The PDK used here is ASAP7 with modified .lib files: the timing, capacitance and power values were changed, while the .lef, .gds and wire RC files are unchanged. All results below are for the modified .lib, and differ from what the original PDK gives.

## config.mk

```make
export PLATFORM = asap7
export DESIGN_NAME = inst_fetch_unit
export DESIGN_NICKNAME = d
export VERILOG_FILES = /design/src/rtl/inst_fetch_unit.sv
export SDC_FILE = /design/constraint.sdc
export NUM_CORES = 1
export LEC_CHECK = 0
export BUFFER_PORTS_ARGS = -buffer_cell BUFx2_ASAP7_75t_R
export CELL_PAD_IN_SITES_DETAIL_PLACEMENT = 1
export CELL_PAD_IN_SITES_GLOBAL_PLACEMENT = 2
export CORE_MARGIN = 1.2
export CORE_UTILIZATION = 28
export CORNER = TC
export CTS_CLUSTER_DIAMETER = 30
export DETAILED_ROUTE_END_ITERATION = 10
export PLACE_DENSITY = 0.86
export SLEW_MARGIN = 20
export SYNTH_ARGS = -nofsm -noshare
export SYNTH_HDL_FRONTEND = slang
export SYNTH_SLANG_ARGS = --single-unit
export TC_NLDM_LIB_FILES = /design/modified/asap7sc7p5t_AO_RVT_TT_nldm_211120.lib /design/modified/asap7sc7p5t_INVBUF_RVT_TT_nldm_220122.lib /design/modified/asap7sc7p5t_OA_RVT_TT_nldm_211120.lib /design/modified/asap7sc7p5t_SIMPLE_RVT_TT_nldm_211120.lib /design/modified/asap7sc7p5t_SEQ_RVT_TT_nldm_220123.lib
```

## constraint.sdc

```tcl
# times in ps, capacitances in fF
create_clock -name clk -period 580 [get_ports clk]
set_input_delay 29 -clock clk [delete_from_list [all_inputs] [get_ports clk]]
set_output_delay 29 -clock clk [all_outputs]
set_load 0.5 [all_outputs]
```

## src/rtl/inst_fetch_unit.sv

```systemverilog
// inst_fetch_unit
//   Instruction-fetch front end. Owns the program counter, drives the read
//   address of the instruction RAM's synchronous port A and pairs each
//   returned word with its PC for decode. Absorbs the one-cycle BRAM read
//   latency, decode stalls, control-flow redirects and misaligned-target
//   faults.
//
// Optional feature macro: IF_PERF_CNT_EN
//   defined   -> fetch_cnt_o / stall_cnt_o are live 32-bit wrapping counters
//   undefined -> both ports tied to zero, no counter registers
//
// Parameters
//   RESET_PC          first fetch address after reset (bits [1:0] zero)
// Ports
//   clk               pipeline clock, rising edge
//   rst               asynchronous active-high reset
//   stall_i           decode cannot accept this cycle's instruction
//   redirect_valid_i  taken branch/jump, refetch from redirect_pc_i
//   redirect_pc_i     redirect target byte address
//   inst_addr_o       port A read address (combinational)
//   inst_rdata_i      port A read data, one cycle after its address
//   inst_o            instruction to decode (= inst_rdata_i)
//   pc_o              byte address of inst_o
//   valid_o           inst_o/pc_o carry a live instruction
//   fault_o           sticky misaligned-redirect fault
//   fault_pc_o        offending redirect target
//   fetch_cnt_o       delivered instructions
//   stall_cnt_o       stall cycles seen in RUN
module inst_fetch_unit #(
  parameter logic [31:0] RESET_PC = 32'h0000_0000
) (
  input  logic        clk,
  input  logic        rst,
  input  logic        stall_i,
  input  logic        redirect_valid_i,
  input  logic [31:0] redirect_pc_i,
  output logic [31:0] inst_addr_o,
  input  logic [31:0] inst_rdata_i,
  output logic [31:0] inst_o,
  output logic [31:0] pc_o,
  output logic        valid_o,
  output logic        fault_o,
  output logic [31:0] fault_pc_o,
  output logic [31:0] fetch_cnt_o,
  output logic [31:0] stall_cnt_o
);

  localparam logic [1:0] PRIME = 2'd0;
  localparam logic [1:0] RUN   = 2'd1;
  localparam logic [1:0] FAULT = 2'd2;

  logic [1:0]  state;
  logic [1:0]  state_nxt;
  logic [31:0] issue_pc;
  logic        redir_ok;
  logic        redir_bad;
  logic        in_run;

  assign in_run    = (state == RUN);
  assign redir_bad = redirect_valid_i & (redirect_pc_i[1:0] != 2'b00);
  assign redir_ok  = redirect_valid_i & ~redir_bad;

  // Address select. Outside RUN the BRAM keeps re-reading issue_pc; on a
  // stall the same word is re-read so inst_rdata_i stays constant.
  always_comb begin
    inst_addr_o = issue_pc;
    if (in_run) begin
      if (redir_ok)
        inst_addr_o = redirect_pc_i;
      else if (stall_i)
        inst_addr_o = issue_pc;
      else
        inst_addr_o = issue_pc + 32'd4;
    end
  end

  always_comb begin
    state_nxt = state;
    case (state)
      PRIME:   state_nxt = RUN;
      RUN:     state_nxt = redir_bad ? FAULT : RUN;
      FAULT:   state_nxt = FAULT;
      default: state_nxt = PRIME;
    endcase
  end

  // The word on inst_rdata_i belongs to issue_pc; a redirect squashes it.
  assign valid_o = in_run & ~redirect_valid_i;
  assign pc_o    = issue_pc;
  assign inst_o  = inst_rdata_i;

  always_ff @(posedge clk or posedge rst) begin
    if (rst) begin
      state      <= PRIME;
      issue_pc   <= RESET_PC;
      fault_o    <= 1'b0;
      fault_pc_o <= 32'h0;
    end else begin
      state <= state_nxt;
      if (in_run)
        issue_pc <= inst_addr_o;
      if (in_run && redir_bad) begin
        fault_o    <= 1'b1;
        fault_pc_o <= redirect_pc_i;
      end
    end
  end

`ifdef IF_PERF_CNT_EN
  logic [31:0] fetch_cnt;
  logic [31:0] stall_cnt;

  always_ff @(posedge clk or posedge rst) begin
    if (rst) begin
      fetch_cnt <= 32'h0;
      stall_cnt <= 32'h0;
    end else begin
      if (valid_o && !stall_i)
        fetch_cnt <= fetch_cnt + 32'd1;
      if (in_run && stall_i)
        stall_cnt <= stall_cnt + 32'd1;
    end
  end

  assign fetch_cnt_o = fetch_cnt;
  assign stall_cnt_o = stall_cnt;
`else
  assign fetch_cnt_o = 32'h0;
  assign stall_cnt_o = 32'h0;
`endif

endmodule

```

## asap7_excerpts/config.mk

```make
# Some lines of asap7/config.mk
# The design's config.mk overrides what is set with ?=.
export DONT_USE_CELLS          = *x1p*_ASAP7* *xp*_ASAP7*
export DONT_USE_CELLS          += SDF* ICG*
export MIN_ROUTING_LAYER       ?= M2
export MIN_CLK_ROUTING_LAYER   ?= M4
export MAX_ROUTING_LAYER       ?= M7
```

## asap7_excerpts/tech.lef

```lef
# Some lines of asap7/lef/asap7_tech_1x_201209.lef
LAYER M1
  TYPE ROUTING ;
  DIRECTION VERTICAL ;
  PITCH 0.036 ;
  WIDTH 0.018 ;
END M1
LAYER M2
  TYPE ROUTING ;
  DIRECTION HORIZONTAL ;
  WIDTH 0.018 ;
  PITCH 0.045 0.036 ;
END M2
LAYER M3
  TYPE ROUTING ;
  DIRECTION VERTICAL ;
  PITCH 0.036 ;
  WIDTH 0.018 ;
END M3
LAYER M4
  TYPE ROUTING ;
  DIRECTION HORIZONTAL ;
  PITCH 0.048 ;
  WIDTH 0.024 ;
END M4
LAYER M5
  TYPE ROUTING ;
  DIRECTION VERTICAL ;
  PITCH 0.048 ;
  WIDTH 0.024 ;
END M5
LAYER M6
  TYPE ROUTING ;
  DIRECTION HORIZONTAL ;
  PITCH 0.064 ;
  WIDTH 0.032 ;
END M6
LAYER M7
  TYPE ROUTING ;
  DIRECTION VERTICAL ;
  PITCH 0.064 ;
  WIDTH 0.032 ;
  TYPE ROUTING ;
  DIRECTION VERTICAL ;
END M7
# Some lines of asap7/lef/asap7sc7p5t_28_R_1x_220121a.lef
SITE asap7sc7p5t
  CLASS CORE ;
  SIZE 0.054 BY 0.270 ;
END asap7sc7p5t
```

## asap7_excerpts/setRC.tcl

```tcl
# Some lines of asap7/setRC.tcl
# kohm/um and fF/um, for estimates until the routed wires are extracted.
set_layer_rc -layer M2 -resistance 4.62311E-02 -capacitance 1.84542E-01
set_layer_rc -layer M3 -resistance 3.63251E-02 -capacitance 1.53955E-01
set_layer_rc -layer M4 -resistance 2.03083E-02 -capacitance 1.89434E-01
set_layer_rc -layer M5 -resistance 1.93005E-02 -capacitance 1.71593E-01
set_layer_rc -layer M6 -resistance 1.18619E-02 -capacitance 1.76146E-01
set_layer_rc -layer M7 -resistance 1.25311E-02 -capacitance 1.47030E-01
set_wire_rc -signal -resistance 3.23151E-02 -capacitance 1.73323E-01
set_wire_rc -clock -resistance 5.13971E-02 -capacitance 1.44549E-01
```

## asap7_excerpts/modified/cells.lib

```liberty
/* Modified .lib (not the original ASAP7 values) */
/* Excerpt of the modified library that the flow read. Cells: for some kinds of gate, the type with
   the most total area after synthesis. Some cells of the worst setup path after layout are
   included. Delay tables are given for some arcs of that path, cut to the rows and columns near its
   slews and loads. Of an arc's conditions, only those that set its delay on the path are kept.
   Further tables are examples, with their first few index points only. Units and nominal
   conditions, the same in each file, are given once. Everything else is left out. */
/* /design/modified/asap7sc7p5t_AO_RVT_TT_nldm_211120.lib (modified) */
library (asap7sc7p5t_AO_RVT_TT_nldm_211120) {
  delay_model : table_lookup;
  capacitive_load_unit (1,ff);
  leakage_power_unit : "1pW";
  time_unit : "1ps";
  voltage_unit : "1V";
  nom_voltage : 0.7;
  lu_table_template (delay_template_7x7_x1) {
    variable_1 : input_net_transition;
    variable_2 : total_output_net_capacitance;
  }
  cell (AO32x1_ASAP7_75t_R) {
    area : 0.11664;
    leakage_power () {
      value : 65.4214;
    }
    pin (Y) {
      direction : output;
      function : "(A1 * A2 * A3) + (B1 * B2)";
      timing () {
        related_pin : "A3";
        timing_sense : positive_unate;
        timing_type : combinational;
        when : "(A1 * A2 * B1 * !B2)";
        cell_rise (delay_template_7x7_x1) {
          index_1 ("10, 20, 40");
          index_2 ("0.72, 1.44, 2.88");
          values ( \
            "34.8515, 40.3074, 49.7202", \
            "37.4075, 42.853, 52.2755", \
            "41.7583, 47.2616, 56.7852" \
          );
        }
      }
    }
    pin (A1) {
      direction : input;
      capacitance : 0.341631;
      rise_capacitance : 0.338987;
      fall_capacitance : 0.341631;
    }
    pin (A2) {
      direction : input;
      capacitance : 0.283473;
      rise_capacitance : 0.283473;
      fall_capacitance : 0.280964;
    }
    pin (A3) {
      direction : input;
      capacitance : 0.316422;
      rise_capacitance : 0.316422;
      fall_capacitance : 0.313515;
    }
    pin (B1) {
      direction : input;
      capacitance : 0.301275;
      rise_capacitance : 0.301275;
      fall_capacitance : 0.301265;
    }
    pin (B2) {
      direction : input;
      capacitance : 0.27277;
      rise_capacitance : 0.27277;
      fall_capacitance : 0.268922;
    }
  }
}
/* /design/modified/asap7sc7p5t_INVBUF_RVT_TT_nldm_220122.lib (modified) */
library (asap7sc7p5t_INVBUF_RVT_TT_nldm_211120) {
  lu_table_template (delay_template_7x7_x1) {
    variable_1 : input_net_transition;
    variable_2 : total_output_net_capacitance;
  }
  power_lut_template (power_template_7x7_x1) {
    variable_1 : input_transition_time;
    variable_2 : total_output_net_capacitance;
  }
  cell (BUFx2_ASAP7_75t_R) {
    area : 0.0729;
    leakage_power () {
      value : 100.955;
    }
    pin (Y) {
      direction : output;
      function : "A";
      internal_power () {
        related_pin : "A";
        rise_power (power_template_7x7_x1) {
          index_1 ("5, 10, 20");
          index_2 ("1.44, 2.88, 5.76");
          values ( \
            "0.180745, 0.189388, 0.197193", \
            "0.176954, 0.18488, 0.193719", \
            "0.169063, 0.174123, 0.179798" \
          );
        }
      }
    }
    pin (A) {
      direction : input;
      capacitance : 0.384681;
      rise_capacitance : 0.384681;
      fall_capacitance : 0.384646;
    }
  }
  cell (BUFx3_ASAP7_75t_R) {
    area : 0.08748;
    pin (Y) {
      direction : output;
      function : "A";
      timing () {
        related_pin : "A";
        timing_sense : positive_unate;
        timing_type : combinational;
        cell_rise (delay_template_7x7_x1) {
          index_1 ("10, 20");
          index_2 ("1.44, 2.88, 5.76");
          values ( \
            "29.0836, 33.1553, 40.3271", \
            "34.6788, 38.71, 45.8337" \
          );
        }
      }
    }
    pin (A) {
      direction : input;
      capacitance : 0.453305;
      rise_capacitance : 0.453305;
      fall_capacitance : 0.453288;
    }
  }
  cell (INVx1_ASAP7_75t_R) {
    area : 0.04374;
    leakage_power () {
      value : 30.6953;
    }
    pin (Y) {
      direction : output;
      function : "!A";
      timing () {
        related_pin : "A";
        timing_sense : negative_unate;
        timing_type : combinational;
        cell_rise (delay_template_7x7_x1) {
          index_1 ("5, 10");
          index_2 ("0.72, 1.44, 2.88");
          values ( \
            "12.3638, 17.6158, 27.8801", \
            "15.5719, 20.7925, 30.9901" \
          );
        }
      }
    }
    pin (A) {
      direction : input;
      capacitance : 0.526939;
      rise_capacitance : 0.526939;
      fall_capacitance : 0.5267;
    }
  }
}
/* /design/modified/asap7sc7p5t_OA_RVT_TT_nldm_211120.lib (modified) */
library (asap7sc7p5t_OA_RVT_TT_nldm_211120) {
  lu_table_template (delay_template_7x7_x1) {
    variable_1 : input_net_transition;
    variable_2 : total_output_net_capacitance;
  }
  power_lut_template (power_template_7x7_x1) {
    variable_1 : input_transition_time;
    variable_2 : total_output_net_capacitance;
  }
  cell (OA21x2_ASAP7_75t_R) {
    area : 0.10206;
    leakage_power () {
      value : 76.4635;
    }
    pin (Y) {
      direction : output;
      function : "(A1 * B) + (A2 * B)";
      timing () {
        related_pin : "A1";
        timing_sense : positive_unate;
        timing_type : combinational;
        cell_rise (delay_template_7x7_x1) {
          index_1 ("5, 10");
          index_2 ("1.44, 2.88, 5.76");
          values ( \
            "28.6075, 33.6093, 42.2907", \
            "30.6702, 35.6686, 44.3393" \
          );
        }
      }
      internal_power () {
        related_pin : "B";
        when : "(!A1 * A2)";
        rise_power (power_template_7x7_x1) {
          index_1 ("5, 10, 20");
          index_2 ("1.44, 2.88, 5.76");
          values ( \
            "0.111561, 0.116952, 0.122422", \
            "0.109182, 0.114411, 0.120021", \
            "0.106495, 0.108915, 0.115008" \
          );
        }
      }
    }
    pin (A1) {
      direction : input;
      capacitance : 0.465935;
      rise_capacitance : 0.459602;
      fall_capacitance : 0.465935;
    }
    pin (A2) {
      direction : input;
      capacitance : 0.491308;
      rise_capacitance : 0.490496;
      fall_capacitance : 0.491308;
    }
    pin (B) {
      direction : input;
      capacitance : 0.481029;
      rise_capacitance : 0.481029;
      fall_capacitance : 0.474693;
    }
  }
}
/* /design/modified/asap7sc7p5t_SIMPLE_RVT_TT_nldm_211120.lib (modified) */
library (asap7sc7p5t_SIMPLE_RVT_TT_nldm_211120) {
  lu_table_template (delay_template_7x7_x1) {
    variable_1 : input_net_transition;
    variable_2 : total_output_net_capacitance;
  }
  cell (AND3x1_ASAP7_75t_R) {
    area : 0.08748;
    leakage_power () {
      value : 52.3952;
    }
    pin (Y) {
      direction : output;
      function : "(A * B * C)";
      timing () {
        related_pin : "A";
        timing_sense : positive_unate;
        timing_type : combinational;
        cell_rise (delay_template_7x7_x1) {
          index_1 ("5, 10");
          index_2 ("0.72, 1.44");
          values ( \
            "23.4364, 27.4836", \
            "24.8229, 28.9207" \
          );
        }
      }
    }
    pin (A) {
      direction : input;
      capacitance : 0.507189;
      rise_capacitance : 0.506628;
      fall_capacitance : 0.507189;
    }
    pin (B) {
      direction : input;
      capacitance : 0.475593;
      rise_capacitance : 0.475593;
      fall_capacitance : 0.465347;
    }
    pin (C) {
      direction : input;
      capacitance : 0.474969;
      rise_capacitance : 0.474969;
      fall_capacitance : 0.463778;
    }
  }
  cell (NAND2x1_ASAP7_75t_R) {
    area : 0.08748;
    leakage_power () {
      value : 47.4425;
    }
    pin (Y) {
      direction : output;
      function : "(!A) + (!B)";
      timing () {
        related_pin : "A";
        timing_sense : negative_unate;
        timing_type : combinational;
        cell_rise (delay_template_7x7_x1) {
          index_1 ("5, 10, 20");
          index_2 ("0.72, 1.44, 2.88");
          values ( \
            "16.0845, 20.679, 29.6403", \
            "18.7434, 23.4887, 32.4201", \
            "24.4136, 29.0695, 38.1116" \
          );
        }
      }
    }
    pin (A) {
      direction : input;
      capacitance : 0.742637;
      rise_capacitance : 0.742637;
      fall_capacitance : 0.715478;
    }
    pin (B) {
      direction : input;
      capacitance : 0.742748;
      rise_capacitance : 0.741632;
      fall_capacitance : 0.742748;
    }
  }
  cell (NOR2x1_ASAP7_75t_R) {
    area : 0.08748;
    leakage_power () {
      value : 59.9058;
    }
    pin (Y) {
      direction : output;
      function : "(!A * !B)";
    }
    pin (A) {
      direction : input;
      capacitance : 0.831129;
      rise_capacitance : 0.799907;
      fall_capacitance : 0.831129;
    }
    pin (B) {
      direction : input;
      capacitance : 0.844259;
      rise_capacitance : 0.844259;
      fall_capacitance : 0.842209;
    }
  }
  cell (NOR3x2_ASAP7_75t_R) {
    area : 0.2916;
    pin (Y) {
      direction : output;
      function : "(!A * !B * !C)";
      timing () {
        related_pin : "B";
        timing_sense : negative_unate;
        timing_type : combinational;
        cell_rise (delay_template_7x7_x1) {
          index_1 ("40, 80");
          index_2 ("1.44, 2.88");
          values ( \
            "33.8121, 40.7831", \
            "40.9957, 50.0822" \
          );
        }
      }
    }
    pin (A) {
      direction : input;
      capacitance : 2.21017;
      rise_capacitance : 2.21017;
      fall_capacitance : 2.20366;
    }
    pin (B) {
      direction : input;
      capacitance : 2.16144;
      rise_capacitance : 2.07684;
      fall_capacitance : 2.16144;
    }
    pin (C) {
      direction : input;
      capacitance : 1.99389;
      rise_capacitance : 1.90003;
      fall_capacitance : 1.99389;
    }
  }
  cell (OR3x1_ASAP7_75t_R) {
    area : 0.08748;
    leakage_power () {
      value : 53.3447;
    }
    pin (Y) {
      direction : output;
      function : "(A) + (B) + (C)";
    }
    pin (A) {
      direction : input;
      capacitance : 0.396311;
      rise_capacitance : 0.396311;
      fall_capacitance : 0.394906;
    }
    pin (B) {
      direction : input;
      capacitance : 0.370552;
      rise_capacitance : 0.362968;
      fall_capacitance : 0.370552;
    }
    pin (C) {
      direction : input;
      capacitance : 0.370743;
      rise_capacitance : 0.362452;
      fall_capacitance : 0.370743;
    }
  }
  cell (OR5x2_ASAP7_75t_R) {
    area : 0.13122;
    pin (Y) {
      direction : output;
      function : "(A) + (B) + (C) + (D) + (E)";
      timing () {
        related_pin : "E";
        timing_sense : positive_unate;
        timing_type : combinational;
        cell_fall (delay_template_7x7_x1) {
          index_1 ("20, 40");
          index_2 ("5.76, 11.52");
          values ( \
            "73.4968, 86.7089", \
            "76.7581, 89.971" \
          );
        }
      }
    }
    pin (A) {
      direction : input;
      capacitance : 0.34646;
      rise_capacitance : 0.34646;
      fall_capacitance : 0.345024;
    }
    pin (B) {
      direction : input;
      capacitance : 0.31455;
      rise_capacitance : 0.306787;
      fall_capacitance : 0.31455;
    }
    pin (C) {
      direction : input;
      capacitance : 0.313315;
      rise_capacitance : 0.305415;
      fall_capacitance : 0.313315;
    }
    pin (D) {
      direction : input;
      capacitance : 0.314332;
      rise_capacitance : 0.305895;
      fall_capacitance : 0.314332;
    }
    pin (E) {
      direction : input;
      capacitance : 0.339149;
      rise_capacitance : 0.330111;
      fall_capacitance : 0.339149;
    }
  }
  cell (TIEHIx1_ASAP7_75t_R) {
    area : 0.04374;
    leakage_power () {
      value : 0.68393;
    }
    pin (H) {
      direction : output;
      function : "1";
    }
  }
  cell (XNOR2x2_ASAP7_75t_R) {
    area : 0.16038;
    leakage_power () {
      value : 139.557;
    }
    pin (Y) {
      direction : output;
      function : "(A * B) + (!A * !B)";
      timing () {
        related_pin : "A";
        timing_sense : positive_unate;
        timing_type : combinational;
        when : "B";
        cell_rise (delay_template_7x7_x1) {
          index_1 ("5, 10");
          index_2 ("1.44, 2.88, 5.76");
          values ( \
            "28.377, 33.166, 41.3903", \
            "29.8732, 34.6616, 42.8875" \
          );
        }
      }
    }
    pin (A) {
      direction : input;
      capacitance : 0.943475;
      rise_capacitance : 0.939341;
      fall_capacitance : 0.943475;
    }
    pin (B) {
      direction : input;
      capacitance : 0.912138;
      rise_capacitance : 0.912138;
      fall_capacitance : 0.810697;
    }
  }
}
/* /design/modified/asap7sc7p5t_SEQ_RVT_TT_nldm_220123.lib (modified) */
library (asap7sc7p5t_SEQ_RVT_TT_nldm_220123) {
  lu_table_template (delay_template_7x7) {
    variable_1 : input_net_transition;
    variable_2 : total_output_net_capacitance;
  }
  power_lut_template (passive_power_template_7x1) {
    variable_1 : input_transition_time;
  }
  cell (DFFASRHQNx1_ASAP7_75t_R) {
    area : 0.37908;
    leakage_power () {
      value : 222.187;
    }
    pin (QN) {
      direction : output;
      function : "IQN";
      timing () {
        related_pin : "CLK";
        timing_sense : non_unate;
        timing_type : rising_edge;
        cell_fall (delay_template_7x7) {
          index_1 ("20, 40");
          index_2 ("0.72, 1.44, 2.88, 5.76");
          values ( \
            "98.7025, 108.733, 124.367, 147.469", \
            "108.434, 118.477, 134.115, 157.224" \
          );
        }
      }
    }
    pin (CLK) {
      direction : input;
      capacitance : 0.337916;
      rise_capacitance : 0.337916;
      fall_capacitance : 0.3366;
      internal_power () {
        when : "(!D * !RESETN * !SETN * !QN)";
        rise_power (passive_power_template_7x1) {
          index_1 ("5, 10");
          values ( \
            "0.312406, 0.309006" \
          );
        }
      }
    }
    pin (D) {
      direction : input;
      capacitance : 0.410026;
      rise_capacitance : 0.410026;
      fall_capacitance : 0.407891;
    }
    pin (RESETN) {
      direction : input;
      capacitance : 0.540047;
      rise_capacitance : 0.540047;
      fall_capacitance : 0.538247;
    }
    pin (SETN) {
      direction : input;
      capacitance : 0.787999;
      rise_capacitance : 0.786385;
      fall_capacitance : 0.787999;
    }
    ff (IQN,IQNN) {
      clear : "!SETN";
      clocked_on : "CLK";
      next_state : "!D";
      preset : "!RESETN";
    }
  }
}
```

The following results are with the modified .lib, not the original.
==> The excerpt's cells in the synthesized netlist <==
{ "synth_cells_by_type": {"columns": ["cell", "n", "area_um2"], "rows": [
  ["DFFASRHQNx1", 67, 25.398],
  ["BUFx2", 152, 11.081],
  ["OA21x2", 55, 5.613],
  ["NAND2x1", 38, 3.324],
  ["INVx1", 71, 3.106],
  ["AO32x1", 25, 2.916],
  ["OR3x1", 21, 1.837],
  ["AND3x1", 15, 1.312],
  ["NOR2x1", 12, 1.050],
  ["BUFx3", 4, 0.350],
  ["NOR3x2", 1, 0.292],
  ["XNOR2x2", 1, 0.160],
  ["TIEHIx1", 1, 0.044],
  ["other types (17)", 108, 11.970],
  ["all cells", 571, 68.453]
]} }

==> Cell delays on the worst setup path of the routed design <==
Extracted parasitics: loads include the wires, and delays are computed at the effective capacitance, not at the whole load.
{ "layout_path_start": {"path_kind": "register to output", "launch_clk_at_ps": 108.4} }
{ "layout_path_arcs": {"columns": ["cell", "pins", "edge_in_out", "input_wire_delay_ps", "input_transition_ps", "output_load_fF", "cell_delay_ps"], "rows": [
  ["DFFASRHQNx1", "CLK -> QN", "rise -> fall", 0.0, 32.6, 2.17, 122.7],
  ["OR5x2", "A -> Y", "fall -> fall", 0.1, 57.8, 3.88, 68.9],
  ["OR5x2", "E -> Y", "fall -> fall", 1.0, 31.1, 7.38, 78.5],
  ["NOR3x2", "B -> Y", "fall -> rise", 0.9, 44.6, 2.10, 37.9],
  ["AO32x1", "B2 -> Y", "rise -> rise", 0.2, 59.7, 0.72, 47.8],
  ["AO32x1", "A3 -> Y", "rise -> rise", 0.0, 23.5, 0.56, 36.9],
  ["BUFx3", "A -> Y", "rise -> rise", 0.0, 18.9, 1.26, 33.5]
]} }
{ "layout_path_end": {"t_arrival_ps": 537.0, "required_ps": 551.0, "slack_ps": 14.0} }

The following results are with the modified .lib, not the original.
==> metrics.csv <==
metric,value,unit
vias,5647,
viasPerCell,6.30,
max_stage_delay,123,ps
clock_skew,7.61,ps
regToRegStartpoint,state[0],
hold_end,pc_o[23],
critical_path_buf_inv_count,1,
synthToLayoutAreaGrowth,24.6,%
cts-htree-levels,3,
synth_fa_ha_area_frac,0,
final_cell_mix,"208 x BUFx2, 69 x INVx1, 67 x DFFASRHQNx1, 67 x TIEHIx1, 64 x TIELOx1",
p_sw_frac,0.241,
synth_xor_area_frac,0.00234,
totalWireLength,2.00,mm
fin_crit,566,ps
worstHoldStart,redirect_pc_i[23],
vdd_drop_max,1430,uV
timing_hold_violations_final,0,
comb_power_share,0.143,
coreArea,239,um2
synth_cells,571,
die_x,18.0,um
p_sw,62.4,uW
r2r_end,fault_pc_o[16],
crit_type,reg -> out,
min_path_cells,5,
start_kind,flip-flop,
maxSlewViolCount,0,
drc,0,
finalPower,259,uW
track_usage,0.0724,
drt_iter0_drc,163,
tritoncts,built,
grt_start_max_net_pins,68,
reg2regPathDepth,7,
fin_area,85.3,um2
dieArea,325,um2
power_density,3030,mW/mm2
clockBufferDepth,2,
post_drt_wl_per_cell,2.22,um
min_period_over_period,0.976,
ys_ff_latch,67,
setup_slack,14.0,ps
hold_path.class,in -> reg,
antenna_cells,0,
synth_simple_gate_area_share,0.159,
ff_latch_area,25.4,um2
start_util,0.286,
clk_latency,112,ps
maxCapViolations,0,
required,551,ps
path_delay_family,simple AND/OR/NAND/NOR gates,
syn_area,68.5,um2
grt_overflow,0,
setup_viol,0,
die_h,18.0,um
cts-root-buf,BUFx4,
post-dp-hpwl,1.44,mm
cts.sinks,67,
ant_nets,0,
ys_warn_count,1,
io_pins,262,
p_seq_frac,0.475,
synth_comb_area_leader,compound AO/OA/AOI/OAI gates,
rsz0062_at_grt,true,
worst_pin_slew,163,ps
cp_slowest_cell,DFFASRHQNx1,
mostFrequentLayoutCell,BUFx2,
critPathCaptureType,output port,
p_int,196,uW
path_cells,"OR5x2, OR5x2, NOR3x2, AO32x1, AO32x1, BUFx3",
grt_pass1_wl,2.93,mm
p_leak,0.0477,uW
tns,0,ps
grt_pass1_vias,5372,
outcome,finished clean,
synth-seq-area-share,0.371,
crit_fanout,8,
avgSynthCellArea,0.120,um2
multiInputGateArea,27.5,um2
synth-compound-area-share,0.238,
synth.distinct_cells,30,
numPortBuffers,133,
clk_pin_slew,38,ps
dp_slack,81.6,ps
dp.cells,794,
max_slew_margin,0.490,
num-nets-final,846,
place_area,76.2,um2
drt-pass1-iter-count,4,
finalNonFillerCells,897,
clockPowerShare,0.382,
reg2reg_slack,152,ps
crit_arrival,537,ps
async_flop_share,1.00,
synthFlopType,DFFASRHQNx1,
gp_congestion,0.527,
fp-row-count,57,
fmax,1770,MHz
fillers,1534,
cts_buffers,9,
drive_gt1_frac,0.425,
[cell type report]
| type | count | share of cell area |
|---|---|---|
| Sequential cell | 67 | 0.298 |
| Clock buffer | 13 | 0.0195 |
| Multi-Input combinational cell | 267 | 0.323 |
| Inverter | 72 | 0.0376 |
| Timing Repair Buffer | 230 | 0.214 |
| Clock inverter | 3 | 0.00239 |
| Tap cell | 114 | 0.0390 |
| Tie cell | 131 | 0.0672 |
[how the worst max path moves through the flow]
stage / startpoint / to / slack [ps] / cells after the start
after floorplan: pc_o[4] / pc_o[24] / 100 / 9
after global placement: redirect_pc_i[0] / inst_addr_o[20] / 86 / 8
after detailed placement: redirect_pc_i[0] / inst_addr_o[30] / 82 / 8
after CTS: pc_o[4] / inst_addr_o[24] / 3 / 6
after global routing: pc_o[4] / inst_addr_o[24] / -9 / 6
final: pc_o[2] / inst_addr_o[24] / 14 / 6
[metrics by stage]
step	hold WS (ps)	util
after detailed placement	58.0	0.318
after CTS	0.501	0.352
after floorplan	40.0	-
after global routing	0.471	0.356
after global placement	58.0	0.318
final	6.05	0.356
[worst register-to-register path, stage by stage, from the launching register on]
cell,delay (ps)
DFFASRHQNx1,120
INVx2,45
NAND2x1,36
OR3x1,42
BUFx6f,62
NAND2x1,38
OA21x2,35
BUFx2,31
[flip-flops by register name, summed over array words and instances (netlist names)]
name / count
pc_o: 32
fault_o: 1
state: 2
fault_pc_o: 32
[metal layers]
| layer | vias to the layer above | global-route usage | wire, um |
|---|---|---|---|
| M5 | 16 | 0.0287 | 120 |
| M1 | 2067 | - | - |
| M6 | 0 | 0.00153 | 2 |
| M3 | 387 | 0.140 | 927 |
| M2 | 3013 | 0.156 | 735 |
| M4 | 164 | 0.0299 | 209 |
| M7 | - | 0 | 0 |
[cell usage after synthesis, drive strengths merged, types with 6 or more instances]
cell type / number / area share
BUF: 163 / 0.18
INV: 72 / 0.046
DFFASRHQN: 67 / 0.37
OA21: 55 / 0.082
NAND2: 38 / 0.049
AO21: 29 / 0.037
AO32: 25 / 0.043
OR3: 21 / 0.027
AND3: 15 / 0.019
AND2: 12 / 0.015
NOR2: 12 / 0.015
OR4: 9 / 0.013
OAI21: 8 / 0.014
OAI22: 7 / 0.015
AOI22: 6 / 0.013
[cell families (layout without fill, tap and decap cells)]
family / count (synthesis) / count (layout)
flip-flops: 67 / 67
buffers and inverters: 235 / 318
XOR/XNOR: 1 / 1
AO/OA/AOI/OAI: 148 / 148
AND/OR/NAND/NOR: 118 / 118
other: 2 / 131
[power by group through the flow]
stage,clock [uW],sequential (uW),combinational [uW]
2_1_floorplan,0,127,25.8
3_3_place_gp,0,127,27.3
3_5_place_dp,0,127,27.5
4_1_cts,101,123,35.8
5_1_grt,105,123,40.2
6_report,98.9,123,36.9
[timing repair]
item	in CTS	in global routing
hold buffers	70	8
endpoints found under the hold margin	128	8
endpoints found under the setup margin	11	9
pin swaps	3	5
gates cloned	0	0
setup buffers	7	2
gates resized for setup	2	10
Note: power is estimated with default switching activity, not from simulation.
